--- config.mk ---
export PLATFORM = asap7
export DESIGN_NAME = trigger_link_rx_flat
export DESIGN_NICKNAME = d
export VERILOG_FILES = /design/src/rtl/trigger_link_pkg.sv /design/src/rtl/trigger_link_rx_if.sv /design/src/rtl/trigger_link_rx_aligner.sv /design/src/rtl/trigger_link_rx.sv /design/src/flat_wrapper.sv
export SDC_FILE = /design/constraint.sdc
export NUM_CORES = 1
export LEC_CHECK = 0
export CAP_MARGIN = 0
export CELL_PAD_IN_SITES_DETAIL_PLACEMENT = 0
export CELL_PAD_IN_SITES_GLOBAL_PLACEMENT = 2
export CORE_AREA = 1 1 19.9 14.5
export CORNER = TC
export CTS_CLUSTER_DIAMETER = 20
export DETAILED_ROUTE_END_ITERATION = 10
export DIE_AREA = 0 0 20.9 15.5
export DONT_BUFFER_PORTS = 1
export GPL_TIMING_DRIVEN = 1
export PLACE_DENSITY_LB_ADDON = 0.08
export SETUP_SLACK_MARGIN = 5.0
export SLEW_MARGIN = 10
export SYNTH_ARGS = -nofsm -noshare
export SYNTH_HDL_FRONTEND = slang
export SYNTH_SLANG_ARGS = --single-unit
--- constraint.sdc ---
# times in ps, capacitances in fF
create_clock -name clk_160 -period 430 [get_ports clk_160]
set_clock_uncertainty 20 [all_clocks]
set_input_delay 86 -clock clk_160 [delete_from_list [all_inputs] [get_ports clk_160]]
set_output_delay 86 -clock clk_160 [all_outputs]
set_load 1 [all_outputs]
--- src/rtl/trigger_link_pkg.sv ---
// Constants shared by the trigger link transmitter and receiver:
// control K-bytes, frame geometry and the receiver alignment states.
package trigger_link_pkg;

    localparam logic [7:0]  K_NORMAL     = 8'hBC;
    localparam logic [7:0]  K_BC0        = 8'h3C;
    localparam logic [7:0]  K_OVF        = 8'h7C;
    localparam logic [7:0]  K_BC0_OVF    = 8'hFC;
    localparam logic [1:0]  CHARISK_CTRL = 2'b10;

    localparam int unsigned FRAME_WORDS  = 4;
    localparam int unsigned CLUSTER_W    = 14;
    localparam int unsigned N_CLUSTERS   = 4;
    localparam int unsigned FRAME_BITS   = N_CLUSTERS * CLUSTER_W;
    localparam logic [1:0]  LAST_WORD    = 2'(FRAME_WORDS - 1);

    typedef enum logic [1:0] {
        ST_HUNT   = 2'd0,
        ST_VERIFY = 2'd1,
        ST_LOCKED = 2'd2
    } align_state_t;

    function automatic logic is_ctrl_byte(input logic [7:0] b);
        return (b == K_NORMAL) || (b == K_BC0) || (b == K_OVF) || (b == K_BC0_OVF);
    endfunction

    function automatic logic ctrl_bc0(input logic [7:0] b);
        return (b == K_BC0) || (b == K_BC0_OVF);
    endfunction

    function automatic logic ctrl_ovf(input logic [7:0] b);
        return (b == K_OVF) || (b == K_BC0_OVF);
    endfunction

endpackage

--- src/rtl/trigger_link_rx_if.sv ---
// Decoded 8b/10b word stream from the trigger fiber transceiver.
interface trigger_link_rx_if;

    logic [15:0] rx_data;
    logic [1:0]  rx_charisk;
    logic        rx_err;
    logic        rx_valid;

    modport master (output rx_data, rx_charisk, rx_err, rx_valid);
    modport slave  (input  rx_data, rx_charisk, rx_err, rx_valid);

endinterface

--- src/rtl/trigger_link_rx_aligner.sv ---
// Frame alignment for the trigger link: HUNT/VERIFY/LOCKED FSM, word index
// and per-frame good/bad evaluation.
module trigger_link_rx_aligner
    import trigger_link_pkg::*;
#(
    parameter int unsigned LOCK_GOOD  = 4,
    parameter int unsigned UNLOCK_BAD = 4
) (
    input  logic       clk_160,
    input  logic       reset_i,
    input  logic       rx_valid,
    input  logic [7:0] ctrl_byte,
    input  logic [1:0] rx_charisk,
    input  logic       rx_err,
    output logic [1:0] word_idx,
    output logic       frame_end,
    output logic       frame_good,
    output logic       locked,
    output logic       lost_lock
);

    localparam int unsigned GW = $clog2(LOCK_GOOD + 1);
    localparam int unsigned BW = $clog2(UNLOCK_BAD + 1);

    align_state_t  state_q, state_d;
    logic [1:0]    widx_q, widx_d;
    logic [GW-1:0] good_cnt_q, good_cnt_d;
    logic [BW-1:0] bad_cnt_q, bad_cnt_d;
    logic          first_q, first_d;
    logic          bad_q, bad_d;

    logic          ctrl_ok;
    logic          word_bad;
    logic          frame_bad;
    logic [GW-1:0] good_next;
    logic [BW-1:0] bad_next;

    // The frame that triggered VERIFY was already counted when its ctrl word
    // was found, so its own end must not count it a second time.
    always_comb begin
        ctrl_ok   = (rx_charisk == CHARISK_CTRL) && is_ctrl_byte(ctrl_byte) && !rx_err;
        word_bad  = (widx_q == 2'd0) ? !ctrl_ok : ((rx_charisk != 2'b00) || rx_err);
        frame_bad = bad_q || word_bad;
        good_next = first_q ? good_cnt_q : good_cnt_q + GW'(1);
        bad_next  = bad_cnt_q + BW'(1);
    end

    always_comb begin
        state_d    = state_q;
        widx_d     = widx_q;
        good_cnt_d = good_cnt_q;
        bad_cnt_d  = bad_cnt_q;
        first_d    = first_q;
        bad_d      = bad_q;
        frame_end  = 1'b0;
        frame_good = 1'b0;
        lost_lock  = 1'b0;
        if (rx_valid) begin
            case (state_q)
                ST_HUNT: begin
                    widx_d = 2'd0;
                    if (ctrl_ok) begin
                        widx_d     = 2'd1;
                        good_cnt_d = GW'(1);
                        first_d    = 1'b1;
                        bad_d      = 1'b0;
                        state_d    = ST_VERIFY;
                    end
                end
                default: begin
                    widx_d = widx_q + 2'd1;
                    bad_d  = (widx_q == 2'd0) ? word_bad : frame_bad;
                    if (widx_q == LAST_WORD) begin
                        frame_end  = 1'b1;
                        frame_good = !frame_bad;
                        if (state_q == ST_VERIFY) begin
                            if (frame_bad) begin
                                state_d = ST_HUNT;
                                widx_d  = 2'd0;
                            end else begin
                                first_d    = 1'b0;
                                good_cnt_d = good_next;
                                if (good_next >= GW'(LOCK_GOOD)) begin
                                    state_d   = ST_LOCKED;
                                    bad_cnt_d = '0;
                                end
                            end
                        end else if (!frame_bad) begin
                            bad_cnt_d = '0;
                        end else if (bad_next >= BW'(UNLOCK_BAD)) begin
                            state_d   = ST_HUNT;
                            widx_d    = 2'd0;
                            bad_cnt_d = '0;
                            lost_lock = 1'b1;
                        end else begin
                            bad_cnt_d = bad_next;
                        end
                    end
                end
            endcase
        end
    end

    always_ff @(posedge clk_160) begin
        if (reset_i) begin
            state_q    <= ST_HUNT;
            widx_q     <= '0;
            good_cnt_q <= '0;
            bad_cnt_q  <= '0;
            first_q    <= 1'b0;
            bad_q      <= 1'b0;
        end else begin
            state_q    <= state_d;
            widx_q     <= widx_d;
            good_cnt_q <= good_cnt_d;
            bad_cnt_q  <= bad_cnt_d;
            first_q    <= first_d;
            bad_q      <= bad_d;
        end
    end

    assign word_idx = widx_q;
    assign locked   = (state_q == ST_LOCKED);

endmodule

--- src/rtl/trigger_link_rx.sv ---
// Trigger link receiver: frame capture, cluster decode, BX counter with BC0
// checking and saturating bad-frame counter around the frame aligner.
module trigger_link_rx
    import trigger_link_pkg::*;
#(
    parameter int unsigned NBX        = 3564,
    parameter int unsigned LOCK_GOOD  = 4,
    parameter int unsigned UNLOCK_BAD = 4
) (
    input  logic                  clk_160,
    input  logic                  reset_i,
    trigger_link_rx_if.slave      link,
    output logic [CLUSTER_W-1:0]  cluster0,
    output logic [CLUSTER_W-1:0]  cluster1,
    output logic [CLUSTER_W-1:0]  cluster2,
    output logic [CLUSTER_W-1:0]  cluster3,
    output logic                  frame_valid,
    output logic                  bc0,
    output logic                  overflow,
    output logic [N_CLUSTERS-1:0] valid_clusters,
    output logic                  locked,
    output logic [11:0]           bx_cnt,
    output logic                  bc0_err,
    output logic [15:0]           err_cnt
);

    localparam int unsigned HEAD_BITS = FRAME_BITS - 16;

    logic [1:0] word_idx;
    logic       frame_end;
    logic       frame_good;
    logic       aligned;
    logic       lost_lock;

    trigger_link_rx_aligner #(
        .LOCK_GOOD  (LOCK_GOOD),
        .UNLOCK_BAD (UNLOCK_BAD)
    ) u_aligner (
        .clk_160    (clk_160),
        .reset_i    (reset_i),
        .rx_valid   (link.rx_valid),
        .ctrl_byte  (link.rx_data[15:8]),
        .rx_charisk (link.rx_charisk),
        .rx_err     (link.rx_err),
        .word_idx   (word_idx),
        .frame_end  (frame_end),
        .frame_good (frame_good),
        .locked     (aligned),
        .lost_lock  (lost_lock)
    );

    logic [7:0]                          ctrl_q, ctrl_d;
    logic [HEAD_BITS-1:0]                head_q, head_d;
    logic [FRAME_BITS-1:0]               frame_data;
    logic [N_CLUSTERS-1:0][CLUSTER_W-1:0] cl_q, cl_d;
    logic                                fv_q, fv_d;
    logic                                bc0_q, bc0_d;
    logic                                ovf_q, ovf_d;
    logic [N_CLUSTERS-1:0]               vc_q, vc_d;
    logic                                bc0_err_q, bc0_err_d;
    logic                                synced_q, synced_d;
    logic [11:0]                         bx_q, bx_d, bx_nxt;
    logic [15:0]                         err_q, err_d;

    // Words 0..2 are buffered; word 3 is combined live on the frame-end cycle.
    always_comb begin
        ctrl_d = ctrl_q;
        head_d = head_q;
        if (link.rx_valid) begin
            case (word_idx)
                2'd0: begin
                    ctrl_d       = link.rx_data[15:8];
                    head_d[7:0]  = link.rx_data[7:0];
                end
                2'd1:    head_d[23:8]  = link.rx_data;
                2'd2:    head_d[39:24] = link.rx_data;
                default: ;
            endcase
        end
    end

    assign frame_data = {link.rx_data, head_q};

    always_comb begin
        cl_d      = cl_q;
        fv_d      = 1'b0;
        bc0_d     = 1'b0;
        ovf_d     = 1'b0;
        vc_d      = '0;
        bc0_err_d = 1'b0;
        bx_d      = bx_q;
        synced_d  = synced_q;
        err_d     = err_q;
        bx_nxt    = (bx_q == 12'(NBX - 1)) ? '0 : bx_q + 12'd1;
        if (frame_end && aligned) begin
            if (frame_good) begin
                cl_d  = frame_data;
                fv_d  = 1'b1;
                bc0_d = ctrl_bc0(ctrl_q);
                ovf_d = ctrl_ovf(ctrl_q);
                for (int unsigned n = 0; n < N_CLUSTERS; n++) begin
                    vc_d[n] = (cl_d[n][10:9] != 2'b11);
                end
                if (ctrl_bc0(ctrl_q)) begin
                    bx_d      = '0;
                    synced_d  = 1'b1;
                    bc0_err_d = synced_q && (bx_nxt != '0);
                end else begin
                    bx_d = bx_nxt;
                end
            end else begin
                bx_d = bx_nxt;
                if (err_q != '1) begin
                    err_d = err_q + 16'd1;
                end
            end
        end
        if (lost_lock) begin
            synced_d = 1'b0;
        end
    end

    always_ff @(posedge clk_160) begin
        if (reset_i) begin
            ctrl_q    <= '0;
            head_q    <= '0;
            cl_q      <= '0;
            fv_q      <= 1'b0;
            bc0_q     <= 1'b0;
            ovf_q     <= 1'b0;
            vc_q      <= '0;
            bc0_err_q <= 1'b0;
            synced_q  <= 1'b0;
            bx_q      <= '0;
            err_q     <= '0;
        end else begin
            ctrl_q    <= ctrl_d;
            head_q    <= head_d;
            cl_q      <= cl_d;
            fv_q      <= fv_d;
            bc0_q     <= bc0_d;
            ovf_q     <= ovf_d;
            vc_q      <= vc_d;
            bc0_err_q <= bc0_err_d;
            synced_q  <= synced_d;
            bx_q      <= bx_d;
            err_q     <= err_d;
        end
    end

    assign cluster0       = cl_q[0];
    assign cluster1       = cl_q[1];
    assign cluster2       = cl_q[2];
    assign cluster3       = cl_q[3];
    assign frame_valid    = fv_q;
    assign bc0            = bc0_q;
    assign overflow       = ovf_q;
    assign valid_clusters = vc_q;
    assign locked         = aligned;
    assign bx_cnt         = bx_q;
    assign bc0_err        = bc0_err_q;
    assign err_cnt        = err_q;

endmodule

--- src/flat_wrapper.sv ---
// flat-port wrapper written by rule: the top's interface ports become plain ports
module trigger_link_rx_flat import trigger_link_pkg::*;
#(
    parameter int unsigned NBX        = 3564,
    parameter int unsigned LOCK_GOOD  = 4,
    parameter int unsigned UNLOCK_BAD = 4
)
  (clk_160, reset_i, cluster0, cluster1, cluster2, cluster3, frame_valid, bc0, overflow, valid_clusters, locked, bx_cnt, bc0_err, err_cnt, link_rx_data, link_rx_charisk, link_rx_err, link_rx_valid);
  trigger_link_rx_if link_i ();
  input  logic clk_160;
  input  logic reset_i;
  output logic [CLUSTER_W-1:0] cluster0;
  output logic [CLUSTER_W-1:0] cluster1;
  output logic [CLUSTER_W-1:0] cluster2;
  output logic [CLUSTER_W-1:0] cluster3;
  output logic frame_valid;
  output logic bc0;
  output logic overflow;
  output logic [N_CLUSTERS-1:0] valid_clusters;
  output logic locked;
  output logic [11:0] bx_cnt;
  output logic bc0_err;
  output logic [15:0] err_cnt;
  input wire logic [$bits(link_i.rx_data)-1:0] link_rx_data;
  input wire logic [$bits(link_i.rx_charisk)-1:0] link_rx_charisk;
  input wire logic [$bits(link_i.rx_err)-1:0] link_rx_err;
  input wire logic [$bits(link_i.rx_valid)-1:0] link_rx_valid;
  assign link_i.rx_data = link_rx_data;
  assign link_i.rx_charisk = link_rx_charisk;
  assign link_i.rx_err = link_rx_err;
  assign link_i.rx_valid = link_rx_valid;
  trigger_link_rx #(.NBX(NBX), .LOCK_GOOD(LOCK_GOOD), .UNLOCK_BAD(UNLOCK_BAD)) u_core (.clk_160(clk_160), .reset_i(reset_i), .link(link_i), .cluster0(cluster0), .cluster1(cluster1), .cluster2(cluster2), .cluster3(cluster3), .frame_valid(frame_valid), .bc0(bc0), .overflow(overflow), .valid_clusters(valid_clusters), .locked(locked), .bx_cnt(bx_cnt), .bc0_err(bc0_err), .err_cnt(err_cnt));
endmodule
### After elaboration in Yosys (flattened, before gate mapping)

Index checks and enable logic that the tools add are counted.

* logic and storage cells: 144
* input port bits: 22
* bits in registers: 153
* output and inout port bits: 93

* bitwise logic cells: 4
* equality and inequality tests: 23
* order comparisons: 2
* reductions and logical operators: 37
* add/sub/neg operators: 5
* muxes and demuxes: 51

Operators with widths (count)
* 12-bit 2-to-1 mux: 3
* 3-bit 2-to-1 mux: 11
* 2-bit 2-to-1 mux: 14
* 8-bit equality test (second input constant): 3
* 1-bit 2-to-1 mux: 23
* 16-bit by 1-bit adder with 16-bit output (second input constant): 1
* 8-bit by 6-bit equality test with 1-bit output (second input constant): 2
* 8-bit by 7-bit equality test with 1-bit output (second input constant): 2
* 16-bit != test (second input constant): 1
* 12-bit by 1-bit adder with 12-bit output (second input constant): 1
* 12-bit equality test (second input constant): 1
* 2-bit != test (second input constant): 6
* 12-bit nonzero test: 1
* 2-bit AND reduction: 5
* 5-bit AND reduction: 2
* 3-bit nonzero test: 3
* 2-bit equality test (second input constant): 4
* 1-bit logical OR: 7
* 3-bit by 1-bit adder with 3-bit output (second input constant): 2
* 3-bit greater-or-equal comparator (second input constant): 2
* 3-bit AND reduction: 2
* 6-bit AND reduction: 1
* 2-bit nonzero test: 3
* 2-bit by 1-bit equality test with 1-bit output (second input constant): 2
* 9 further kinds: 20

### Logic depth before layout (Yosys ltp)

Gate-level depths: netlist (run 1).

* word-level depth: 15
* mapped depth: 10

### By module

Synthesis (run 1) repeated with hierarchy kept, for this count alone.

* cell total of the unflattened synthesis: 718
* area, all modules: 95.149 um^2

Modules (own cells, without submodules)
* trigger_link_rx: sequential area each 41.116 um^2, area each 83.208 um^2, cells each 619, instances 1
* trigger_link_rx_aligner: sequential area each 3.208 um^2, area each 11.941 um^2, cells each 99, instances 1

### Worst setup path before layout (run 1)

Ideal clock, no wire load.

* path kind: input to register
* start: input port link_rx_valid
* end: register u_core.cl_q (netlist bit u_core.cluster3[7])
* buffers on the path: 5
* required time: 389.9 ps
* stages on the path: 10
* arrival time: 327.2 ps
* setup slack: 62.7 ps
* path through: BUFx3 INVx2 OR5x1 BUFx2 AO21x1 BUFx3 BUFx3 BUFx6f NAND2x1 OA211x2

* cells in the longest elaborated chain, start to end: 3
* elaborated cells on any way between the ends: 4

RTL lines
* start, declared: RTL line flat_wrapper.sv:27 `input wire logic [$bits(link_i.rx_valid)-1:0] link_rx_valid;`
* 1-bit 2-to-1 mux: RTL line trigger_link_rx_aligner.sv:58 `if (rx_valid) begin`
* 1-bit logical AND: RTL line trigger_link_rx.sv:95 `if (frame_end && aligned) begin`
* 2-bit AND reduction (no line) (*)
* end signal, assigned: RTL line trigger_link_rx.sv:139 `cl_q <= cl_d;`
* end, declared: RTL line trigger_link_rx.sv:55 `logic [N_CLUSTERS-1:0][CLUSTER_W-1:0] cl_q, cl_d;`

Mark *: on every way between the ends. The rest lies on a longest branch, timed or not.
A chain may end at the register's enable or synchronous reset.

### Worst setup path after layout (run 1)

* start: register u_core.u_aligner.widx_q[0], in the netlist u_core.u_aligner.word_idx[0]
* end: register u_core.cl_q (netlist bit u_core.cluster2[13])

* cells in the longest elaborated chain, start to end: 8
* elaborated cells on any way between the ends: 13

RTL lines
* start, declared: RTL line trigger_link_rx_aligner.sv:26 `logic [1:0] widx_q, widx_d;`
* start signal, assigned: RTL line trigger_link_rx_aligner.sv:114 `widx_q <= widx_d;`
* 2-bit logical NOT: RTL line trigger_link_rx_aligner.sv:42 `word_bad = (widx_q == 2'd0) ? !ctrl_ok : ((rx_charisk != 2'b00) || rx_err);`
* 1-bit 2-to-1 mux: RTL line trigger_link_rx_aligner.sv:42
* 1-bit logical OR: RTL line trigger_link_rx_aligner.sv:43 `frame_bad = bad_q || word_bad;`
* 1-bit logical NOT
* 1-bit 2-to-1 mux: RTL line trigger_link_rx_aligner.sv:73 `if (widx_q == LAST_WORD) begin`
* 1-bit 2-to-1 mux: RTL line trigger_link_rx_aligner.sv:59 `case (state_q)`
* 1-bit 2-to-1 mux: RTL line trigger_link_rx_aligner.sv:58
* 2-bit AND reduction (no line) (*)

Marks and branches as above.

==> results.yml, run 1 <==
pwr:
  p_leak_nw: 100
  p_comb_share_pct: 4.7
  power.switching_fraction_pct: 21.8
  power.density_cell_area_nw_per_um2: 8100
  vdd_drop_max_uv: 2310
  internal-power_w: 0.000682
  net_switching_power_w: 0.000190
  clk_network_pwr_share_pct: 45.1
  seq_power_share_pct: 50.2
synthesis:
  syn_area_per_cell_sq_um: 0.128
  synthesis.nets: 813
  synth.most_common_cell: "DFFHQNx1"
  synthSimpleGateAreaFrac_pct: 22.7
  syn-instance-count: 791
  synth_seq_cells: 152
  synth_top_area_share_pct: 43.8
  synth_comb_area_leader: "simple AND/OR/NAND/NOR gates"
  synth_area_leaders: "DFFHQNx1 (44%), OA211x2 (13%), NAND2x1 (8.8%), INVx1 (6.4%), BUFx2 (2.9%)"
  yosys.area_share.xor_xnor_pct: 1.27
  synthFlopType: "DFFHQNx1"
  synth_async_sr_flop_share_pct: 0
  synth.yosys.warnings: 1
  ys_top_cells_by_count: "DFFHQNx1 (152), INVx1 (149), OA211x2 (114)"
  yosys.area_share.adder_pct: 0
  syn_area_sq_um: 101
  ys_types: 37
  synth_compound_area_share_pct: 21.7
  post-synth-top-area-cell: "DFFHQNx1"
  ys_seq_area_share_pct: 43.8
clocking:
  ctsResizeCount: 0
  tritoncts: "built"
  cts_sinks: 152
  ctsHtreeMaxLevel: 4
  clock-root-buffer: "BUFx4"
  post_cts.repair.setup_buffers: 0
  clock_path_buffers: 2
  clk_pin_slew_ps: 16
  clk-insertion-delay-late_ps: 88
  cts_buffers: 17
detailed_routing:
  via_count: 6888
  postRouteAntennaNets: 0
  drt-vias-per-instance: 7.67
  first_iter_violations: 228
  first_pass_iters: 4
  route.detailed.drc: 0
  avgRoutedWirePerCell_um: 2.57
  routed_wl_um: 2310
floorplan:
  die_w_um: 20.9
  die_h_um: 15.5
  core-area_sq_um: 249
  io_pins: 115
  die_area_sq_um: 324
  row_count: 49
  starting_utilization_of_the_core_area_pct: 40.6
critical_path:
  cp_max_fo: 67
  worst_setup_path_start_kind: "flip-flop"
  critPathArrivalTime_ps: 449
  endpoint_kind: "flip-flop"
  path_class: "reg -> reg"
  critical_path_buf_inv_count: 1
  critical_path.cell_chain: "AND2x2, OR3x1, AO21x2, BUFx6f, OR2x2, OA211x2"
  critical-path-max-stage-delay_ps: 78
  cp_top_family: "simple AND/OR/NAND/NOR gates"
  reg2reg_slack_ps: 37
  critical-path-slowest-cell: "DFFHQNx1"
  timing.critical_path.required_ps: 486
global_routing:
  globalRouteOverflowTotal: 0
  grt_first_pass_wirelength_um: 3490
  track_usage_pct: 8.62
  grt_pass1_vias: 6304
  grt_start_max_net_pins: 72
placed_design:
  gp_routability_congestion: 0.543
  place_hpwl_um: 1570
  placement.io_buffers: 0
worst_hold_path:
  worst_min_delay_path_class: "in -> reg"
sta:
  clock.fmax_mhz: 2550
  max_slew_margin_pct: 40.8
  final_number_of_setup_violating_endpoints: 0
  finalSetupTns_ps: 0
  rsz0062_at_grt: "false"
  timing.hold.ws_ps: 7.20
  final_count_of_hold_timing_violations: 0
  slew_violations: 0
  min_period_ps: 393
  post-route-period-util_pct: 91.4
  worstMarginPinSlew_ps: 189
layout:
  filler_cell_count: 1270
  seq_cell_area_sq_um: 44.3
  multi_input_area_sq_um: 46.2
  number_of_nets_at_the_end_of_the_flow: 809
  post_route_cells_drive_above_1_share_pct: 30.3
  area_delta_synth_final_pct: 6.32
  antenna-diode-count: 0
run_status:
  run_status: "finished, final reports clean"
flow_run:
  cap_viol_max_count: 0
metal layers:
layer,wire length (um),GRT usage (%),part of all wire [%]
M7,0,0,0
M4,211,3.54,9.1
M2,1100,22.7,48
M6,0,0,0
M3,920,14.1,40
M5,77,2.27,3.3
metrics by stage:
step / instances / setup slack [ps] / total power [W] / cell area [sq um] / utilization [%]
floorplan: 791 / 62.7 / 0.000484 / 101 / -
global placement: 847 / 45.7 / 0.000484 / 101 / 40.5
detailed placement: 847 / 41.6 / 0.000484 / 101 / 40.5
CTS: 897 / 52.0 / 0.000877 / 108 / 43.1
global route: 898 / 25.1 / 0.000891 / 108 / 43.2
finish: 898 / 37.1 / 0.000872 / 108 / 43.2
final timing paths:
path | startpoint | to | cells past startpoint
max reg2reg | u_core.u_aligner.word_idx[0]$_SDFFE_PP0P_ | u_core.cluster2[13]$_SDFFE_PP0P_ | 6
min | link_rx_data[12] | u_core.valid_clusters[3]$_SDFF_PP0_ | 2
min reg2reg | u_core.synced_q$_SDFFE_PP0P_ | u_core.synced_q$_SDFFE_PP0P_ | 1
max | u_core.u_aligner.word_idx[0]$_SDFFE_PP0P_ | u_core.cluster2[13]$_SDFFE_PP0P_ | 6
sequential cells by signal, summed over array words and instances (netlist names):
| name | flops |
|---|---|
| u_core.u_aligner.bad_cnt_q | 2 |
| u_core.cluster3 | 14 |
| u_core.bx_cnt | 12 |
| u_core.u_aligner.state_q | 2 |
| u_core.ctrl_q | 8 |
| u_core.cluster1 | 14 |
| u_core.cluster2 | 14 |
| u_core.bc0_err | 1 |
| u_core.synced_q | 1 |
| u_core.u_aligner.first_q | 1 |
| u_core.head_q | 40 |
| u_core.err_cnt | 16 |
| u_core.u_aligner.good_cnt_q | 3 |
| u_core.cluster0 | 14 |
| u_core.frame_valid | 1 |
| u_core.overflow | 1 |
| u_core.u_aligner.bad_q | 1 |
| u_core.bc0 | 1 |
| u_core.u_aligner.word_idx | 2 |
| u_core.valid_clusters | 4 |
cells in the final DEF (no fill, tap or decap), drive strengths merged, types with 16 or more instances in the layout:
cell type,netlist,final
INV,150,154
DFFHQN,152,152
OA211,114,114
NAND2,102,102
BUF,52,57
AO21,31,31
OR3,24,24
NOR2,24,24
AND2,18,18
OR2,16,16
power by group through the flow:
stage,combinational [W],sequential (W),clock [W]
final,0.0000412,0.000437,0.000393
after global routing,0.0000435,0.000437,0.000411
after CTS,0.0000411,0.000438,0.000398
after detailed placement,0.0000337,0.000451,0
after global placement,0.0000333,0.000451,0
after floorplan,0.0000345,0.000449,0
logic make-up after synthesis:
logic type / Yosys count
XOR/XNOR: 8
flip-flops: 152
AND/OR/NAND/NOR: 245
AO/OA/AOI/OAI: 184
buffers and inverters: 202
worst register-to-register path, stage delays in order, from the launching register on:
cell      delay, ps
DFFHQNx1         78
AND2x2           53
OR3x1            41
AO21x2           30
BUFx6f           31
OR2x2            96
OA211x2          36
final cells by class:
class,instances,area share [%]
clock buffers,28,4.61
multi-input cells,437,43.0
flip-flops and latches,152,41.2
well taps,98,2.66
repair buffers,29,2.21
clock inverters,4,0.271
inverters,150,6.12
timing repair:
item / in CTS / in global routing
hold buffers: 18 / 1
endpoints found under the setup margin: 0 / 0
endpoints found under the hold margin: 70 / 1
No activity file was read; power rests on OpenSTA's default activity.
==> run 2: changes to the inputs <==
--- a/config.mk
+++ b/config.mk
@@ -8,11 +8,11 @@
 export CAP_MARGIN = 0
 export CELL_PAD_IN_SITES_DETAIL_PLACEMENT = 0
 export CELL_PAD_IN_SITES_GLOBAL_PLACEMENT = 2
-export CORE_AREA = 1 1 19.9 14.5
+export CORE_AREA = 1 1 19.4 14.1
 export CORNER = TC
 export CTS_CLUSTER_DIAMETER = 20
 export DETAILED_ROUTE_END_ITERATION = 10
-export DIE_AREA = 0 0 20.9 15.5
+export DIE_AREA = 0 0 20.4 15.1
 export DONT_BUFFER_PORTS = 1
 export GPL_TIMING_DRIVEN = 1
 export PLACE_DENSITY_LB_ADDON = 0.08
@@ -20,4 +20,6 @@
 export SLEW_MARGIN = 10
 export SYNTH_ARGS = -nofsm -noshare
 export SYNTH_HDL_FRONTEND = slang
+export SYNTH_HIERARCHICAL = 1
+export SYNTH_MINIMUM_KEEP_SIZE = 0
 export SYNTH_SLANG_ARGS = --single-unit
==> run 2 against run 1 <==
  * The flow now finishes with violations (negative setup slack)
  * Hold slack got worse by 1.0 ps
  * Global-route usage decreased by 0.31 points
  * Synthesized cell count decreased by 9.2%
  * Setup slack got worse by 44 ps
  * Via count decreased by 8.4%
  * Largest power group unchanged
==> results.yml, run 2 <==
layout:
  multi_input_area_sq_um: 42.1
  number_of_flip_flops_in_the_largest_register: 40
  final-instance-count-excl-fill: 831
  antenna-diode-count: 0
  final_area_sq_um: 103
  final_cell_mix: "DFFHQNx1 (152), INVx1 (117), OA211x2 (112)"
  area_delta_synth_final_pct: 8.14
  filler_cell_count: 1175
  seq_cell_area_sq_um: 44.3
  max_flop_register: "u_core/head_q"
  number_of_nets_at_the_end_of_the_flow: 745
  post_layout_util_pct: 43.2
  mostFrequentLayoutCell: "DFFHQNx1"
  post_route_cells_drive_above_1_share_pct: 31.8
floorplan:
  starting_utilization_of_the_core_area_pct: 40.0
  die_area_sq_um: 308
  die_w_um: 20.4
  io_pins: 115
  row_count: 48
  die_h_um: 15.1
  core-area_sq_um: 238
critical_path:
  critical_path.cell_chain: "AND2x4, AND5x1, AO21x2, AND2x2, AND3x2, BUFx24, OA211x2"
  cp_top_family: "simple AND/OR/NAND/NOR gates"
  worst_setup_path_start_kind: "flip-flop"
  critPathArrivalTime_ps: 487
  critical_path_buf_inv_count: 1
  critical-path-max-stage-delay_ps: 62
  endpoint_kind: "flip-flop"
  timing.critical_path.required_ps: 480
  cp_max_fo: 96
  critical-path-slowest-cell: "DFFHQNx1"
  reg2reg_slack_ps: -7
  path_class: "reg -> reg"
clocking:
  ctsHtreeMaxLevel: 4
  cts_buffers: 17
  clk-insertion-delay-late_ps: 85
  cts_sinks: 152
  clock_path_buffers: 2
  clk_pin_slew_ps: 16
  tritoncts: "built"
  clock-root-buffer: "BUFx4"
detailed_routing:
  first_pass_iters: 4
  routed_wl_um: 2110
  drt-vias-per-instance: 7.59
  route.detailed.drc: 0
  first_iter_violations: 193
  postRouteAntennaNets: 0
  avgRoutedWirePerCell_um: 2.54
  via_count: 6307
placed_design:
  placement.setup.worst_slack_ps: 17.5
  dpl-instance-area_sq_um: 95.7
  gp_routability_congestion: 0.534
  placement.io_buffers: 0
  place_hpwl_um: 1380
  dp.cells: 779
pwr:
  net_switching_power_w: 0.000177
  clk_network_pwr_share_pct: 48.1
  p_leak_nw: 99.4
  p_comb_share_pct: 2.7
  seq_power_share_pct: 49.2
  power.density_cell_area_nw_per_um2: 8420
  power.switching_fraction_pct: 20.5
  internal-power_w: 0.000689
  vdd_drop_max_uv: 2320
sta:
  worstMarginPinSlew_ps: 209
  slew_violations: 0
  rsz0062_at_grt: "false"
  setup_ws_ps: -7.00
  post-route-period-util_pct: 102
  final_count_of_hold_timing_violations: 0
  max_slew_margin_pct: 34.5
  clock.fmax_mhz: 2290
  final_number_of_setup_violating_endpoints: 28
  min_period_ps: 437
worst_hold_path:
  worst_min_delay_path_class: "in -> reg"
synthesis:
  ys_types: 36
  syn_area_per_cell_sq_um: 0.133
  synth_area_leaders: "DFFHQNx1 (47%), OA211x2 (14%), NAND2x1 (9.3%), INVx1 (5.4%), BUFx2 (2.9%)"
  syn-instance-count: 718
  post-synth-top-area-cell: "DFFHQNx1"
  synthesis.nets: 740
  synth_seq_cells: 152
  syn_area_sq_um: 95.1
  ys_seq_area_share_pct: 46.6
  synth.most_common_cell: "DFFHQNx1"
  synth.yosys.warnings: 34
  ys_top_cells_by_count: "DFFHQNx1 (152), INVx1 (118), OA211x2 (112)"
  synthFlopType: "DFFHQNx1"
  synth_async_sr_flop_share_pct: 0
  synth_top_area_share_pct: 46.6
global_routing:
  grt_pass1_vias: 5712
  grt_start_max_net_pins: 105
  grt_first_pass_wirelength_um: 3140
  track_usage_pct: 8.30
  globalRouteOverflowTotal: 0
flow_run:
  cap_viol_max_count: 0
run_status:
  run_status: "finished, violations left"
  failed_checks: "negative setup slack"
-- run 2: cell types whose count changed in the layout (fill, tap and decap cells not counted), sizes merged, moves of 5 or more --
cell	before	now
OAI21	2	13
AO21	31	17
AND3	15	24
AO31	6	0
NOR2	24	8
INV	154	121
AND2	18	13
-- run 2: cell type report --
type | count | area share, %
Timing Repair Buffer | 31 | 2.81
Clock inverter | 3 | 0.241
Multi-Input combinational cell | 403 | 40.9
Inverter | 118 | 5.03
Clock buffer | 28 | 5.19
Tap cell | 96 | 2.72
Sequential cell | 152 | 43.1
-- run 2: through the flow --
step	TNS (ps)	hold WS [ps]	total power [W]
floorplan	0	34.7	0.000457
global placement	0	35.4	0.000456
detailed placement	0	36.5	0.000456
CTS	0	3.26	0.000871
global route	0	0.210	0.000883
finish	-135	6.19	0.000866
-- run 2: cells by family after synthesis --
family,after synthesis,synth area share (%)
xor+xnor,6,1.01
buf+inv,163,9.16
compound gates,171,21.1
simple gates,226,22.2
flops,152,46.6
-- run 2: final timing paths --
| path | startpoint | end | cells past startpoint |
|---|---|---|---|
| worst min register to register | u_core/err_cnt[15]$_SDFFE_PP0P_ | u_core/err_cnt[15]$_SDFFE_PP0P_ | 1 |
| worst max-delay path | u_core/u_aligner/word_idx[1]$_SDFFE_PP0P_ | u_core/cluster2[5]$_SDFFE_PP0P_ | 7 |
| worst min-delay path | reset_i | u_core/u_aligner/bad_cnt_q[1]$_SDFFE_PP0P_ | 3 |
| worst max register to register | u_core/u_aligner/word_idx[1]$_SDFFE_PP0P_ | u_core/cluster2[5]$_SDFFE_PP0P_ | 7 |
-- run 2: worst min-delay path, stage by stage --
cell,delay (ps)
AO21x1,11
AO221x2,18
NOR2x1,8
-- run 2: what timing repair did --
item                                    4_1_cts  5_1_grt
hold buffers                                 20        0
setup buffers                                 0        1
gates resized for setup                       0        1
endpoints found under the hold margin        64        0
endpoints found under the setup margin        0       34
-- run 2: power groups by stage --
stage	clock network, W	logic (W)	registers [W]
global route	0.000433	0.0000249	0.000425
CTS	0.000421	0.0000237	0.000426
floorplan	0	0.0000177	0.000439
global placement	0	0.0000167	0.000439
detailed placement	0	0.0000168	0.000439
finish	0.000417	0.0000234	0.000426
-- run 2: per-layer routing --
| layer | up-vias | routed length, um | share of wire [%] | GRT usage, % |
|---|---|---|---|---|
| M7 | - | 0 | 0 | 0 |
| M6 | 0 | 0 | 0 | 0 |
| M5 | 0 | 67 | 3.2 | 1.92 |
| M4 | 77 | 209 | 9.9 | 4.02 |
| M3 | 339 | 855 | 41 | 14.1 |
| M2 | 3455 | 975 | 46 | 20.9 |
| M1 | 2436 | - | - | - |
==> run 3: changes to the inputs <==
--- a/config.mk
+++ b/config.mk
@@ -8,11 +8,11 @@
 export CAP_MARGIN = 0
 export CELL_PAD_IN_SITES_DETAIL_PLACEMENT = 0
 export CELL_PAD_IN_SITES_GLOBAL_PLACEMENT = 2
-export CORE_AREA = 1 1 19.4 14.1
+export CORE_AREA = 1 1 20.3 14.8
 export CORNER = TC
 export CTS_CLUSTER_DIAMETER = 20
 export DETAILED_ROUTE_END_ITERATION = 10
-export DIE_AREA = 0 0 20.4 15.1
+export DIE_AREA = 0 0 21.3 15.8
 export DONT_BUFFER_PORTS = 1
 export GPL_TIMING_DRIVEN = 1
 export PLACE_DENSITY_LB_ADDON = 0.08
==> constraint.sdc (replaced) <==
# times in ps, capacitances in fF
create_clock -name clk_160 -period 378 [get_ports clk_160]
set_clock_uncertainty 20 [all_clocks]
set_input_delay 75.6 -clock clk_160 [delete_from_list [all_inputs] [get_ports clk_160]]
set_output_delay 75.6 -clock clk_160 [all_outputs]
set_load 1 [all_outputs]
==> run 3 against run 2 <==
  * The run now ends clean
  * Die area up 9.3%
  * Critical path depth up 1
  * Clock-buffer cell count down 2
  * Maximum frequency grew 20%
  * Design area rose by 1.4%
  * Combinational power increased by 19%
  * First-iteration DRC count is 36% lower
  * Register-to-register slack gained 20 ps
  * Via count is 0.71% higher
  * Wire length rose by 4.1%
  * Cell count rose by 2.3%
  * Critical path type unchanged
  * Largest power group unchanged
==> results.yml, run 3 (synthesis results as in run 2) <==
detailed_routing:
  route.detailed.drc: 0
  via_count: 6352
  route.m3.wl_um: 841
  detailroute.wirelength.m4_um: 215
  routed_wl_um: 2190
  first_iter_violations: 123
  avgRoutedWirePerCell_um: 2.58
  first_pass_iters: 4
  wl_m2_um: 1060
  top_layer_used: "M5"
  postRouteAntennaNets: 0
  drt-vias-per-instance: 7.47
placed_design:
  place_hpwl_um: 1470
  dp.cells: 796
  gp_routability_congestion: 0.546
  dpl-instance-area_sq_um: 97.4
  placement.io_buffers: 0
flow_run:
  cap_viol_max_count: 0
clocking:
  tritoncts: "built"
  cts_sinks: 152
  clock-root-buffer: "BUFx4"
  clk-insertion-delay-late_ps: 85
  clk_pin_slew_ps: 15
  clock_path_buffers: 2
  ctsHtreeMaxLevel: 4
  cts_buffers: 17
sta:
  final_count_of_hold_timing_violations: 0
  post-route-period-util_pct: 96.7
  max_slew_margin_pct: 56.8
  rsz0062_at_grt: "false"
  slew_violations: 0
  timing.hold.ws_ps: 6.27
  final_number_of_setup_violating_endpoints: 0
  clock.fmax_mhz: 2740
  worstMarginPinSlew_ps: 138
  finalSetupTns_ps: 0
  min_period_ps: 365
floorplan:
  starting_utilization_of_the_core_area_pct: 36.7
  die_w_um: 21.3
  row_count: 50
  io_pins: 115
  die_h_um: 15.8
  die_area_sq_um: 337
  core-area_sq_um: 260
run_status:
  run_status: "finished, final reports clean"
critical_path:
  endpoint_kind: "flip-flop"
  worst_setup_path_start_kind: "flip-flop"
  critical_path_buf_inv_count: 0
  critical_path.cell_chain: "AND2x4, AND5x2, AO21x2, AND2x4, NAND3x2, OR4x1, OA211x2, OA211x2"
  critical-path-slowest-cell: "DFFHQNx1"
  timing.critical_path.required_ps: 434
  critical-path-max-stage-delay_ps: 57
  cp_top_family: "simple AND/OR/NAND/NOR gates"
  path_class: "reg -> reg"
  critPathArrivalTime_ps: 422
  cp_max_fo: 7
global_routing:
  grt_first_pass_wirelength_um: 3250
  grt_pass1_vias: 5562
  globalRouteOverflowTotal: 0
  grt_start_max_net_pins: 66
  track_usage_pct: 7.91
pwr:
  power.density_cell_area_nw_per_um2: 8940
  vdd_drop_max_uv: 3190
  p_leak_nw: 102
layout:
  number_of_flip_flops_in_the_largest_register: 40
  final-instance-count-excl-fill: 850
  post_route_cells_drive_above_1_share_pct: 34.0
  mostFrequentLayoutCell: "DFFHQNx1"
  antenna-diode-count: 0
  final_cell_mix: "DFFHQNx1 (152), INVx1 (117), OA211x2 (112)"
  number_of_nets_at_the_end_of_the_flow: 760
  area_delta_synth_final_pct: 9.65
  final_area_sq_um: 104
  max_flop_register: "u_core/head_q"
worst_hold_path:
  worst_min_delay_path_class: "in -> reg"
==> run 3: repair_timing <==
| action | 4_1_cts | 5_1_grt |
|---|---|---|
| resized for setup | 1 | 6 |
| pin swaps | 2 | 4 |
| endpoints found under the hold margin | 68 | 0 |
| cloned | 0 | 0 |
| setup buffers | 1 | 3 |
| setup endpoints to repair | 13 | 47 |
| hold buffers | 19 | 0 |
==> run 3: where the power goes <==
part | total (W) | switching, W | internal [W]
logic | 0.0000278 | 0.0000166 | 0.0000111
registers | 0.000484 | 0.00000301 | 0.000481
clock network | 0.000421 | 0.000185 | 0.000236
total | 0.000933 | 0.000205 | 0.000728
==> run 3: per-layer routing <==
layer | GRT usage [%] | vias to the layer above
M1 | - | 2465
M2 | 20.9 | 3510
M3 | 12.3 | 306
M4 | 4.11 | 71
M5 | 1.83 | 0
M6 | 0 | 0
M7 | 0 | -
==> run 3: final timing paths <==
check	cells past startpoint	start	slack (ps)	endpoint
worst min register to register	1	u_core/err_cnt[15]$_SDFFE_PP0P_	37	u_core/err_cnt[15]$_SDFFE_PP0P_
worst max-delay path	8	u_core/u_aligner/word_idx[1]$_SDFFE_PP0P_	13	u_core/bx_cnt[10]$_SDFFE_PP0P_
worst max register to register	8	u_core/u_aligner/word_idx[1]$_SDFFE_PP0P_	13	u_core/bx_cnt[10]$_SDFFE_PP0P_
worst min-delay path	3	link_rx_valid	6	u_core/u_aligner/bad_q$_SDFFE_PP0P_
==> run 3: layout make-up <==
cell class | count | area (sq um)
Timing Repair Buffer | 46 | 4.33
Tap cell | 100 | 2.92
Fill cell | 1261 | 155
Clock buffer | 26 | 4.37
Multi-Input combinational cell | 403 | 42.8
Sequential cell | 152 | 44.3
Inverter | 118 | 5.18
Clock inverter | 5 | 0.437
==> run 3: metrics by stage <==
step,total power (W),setup WS (ps),util [%]
2_1_floorplan,0.000520,-21.5,-
3_3_place_gp,0.000520,-2.62,37.5
3_5_place_dp,0.000520,-5.06,37.5
4_1_cts,0.000938,6.00,40.0
5_1_grt,0.000952,5.78,40.2
6_report,0.000933,12.6,40.2
==> run 3: worst reg2reg max path, delay by kind of cell (launching register included) <==
family           cells  stage delay [ps]
flip-flops           1               57
AO/OA/AOI/OAI        3              127
AND/OR/NAND/NOR      5              154
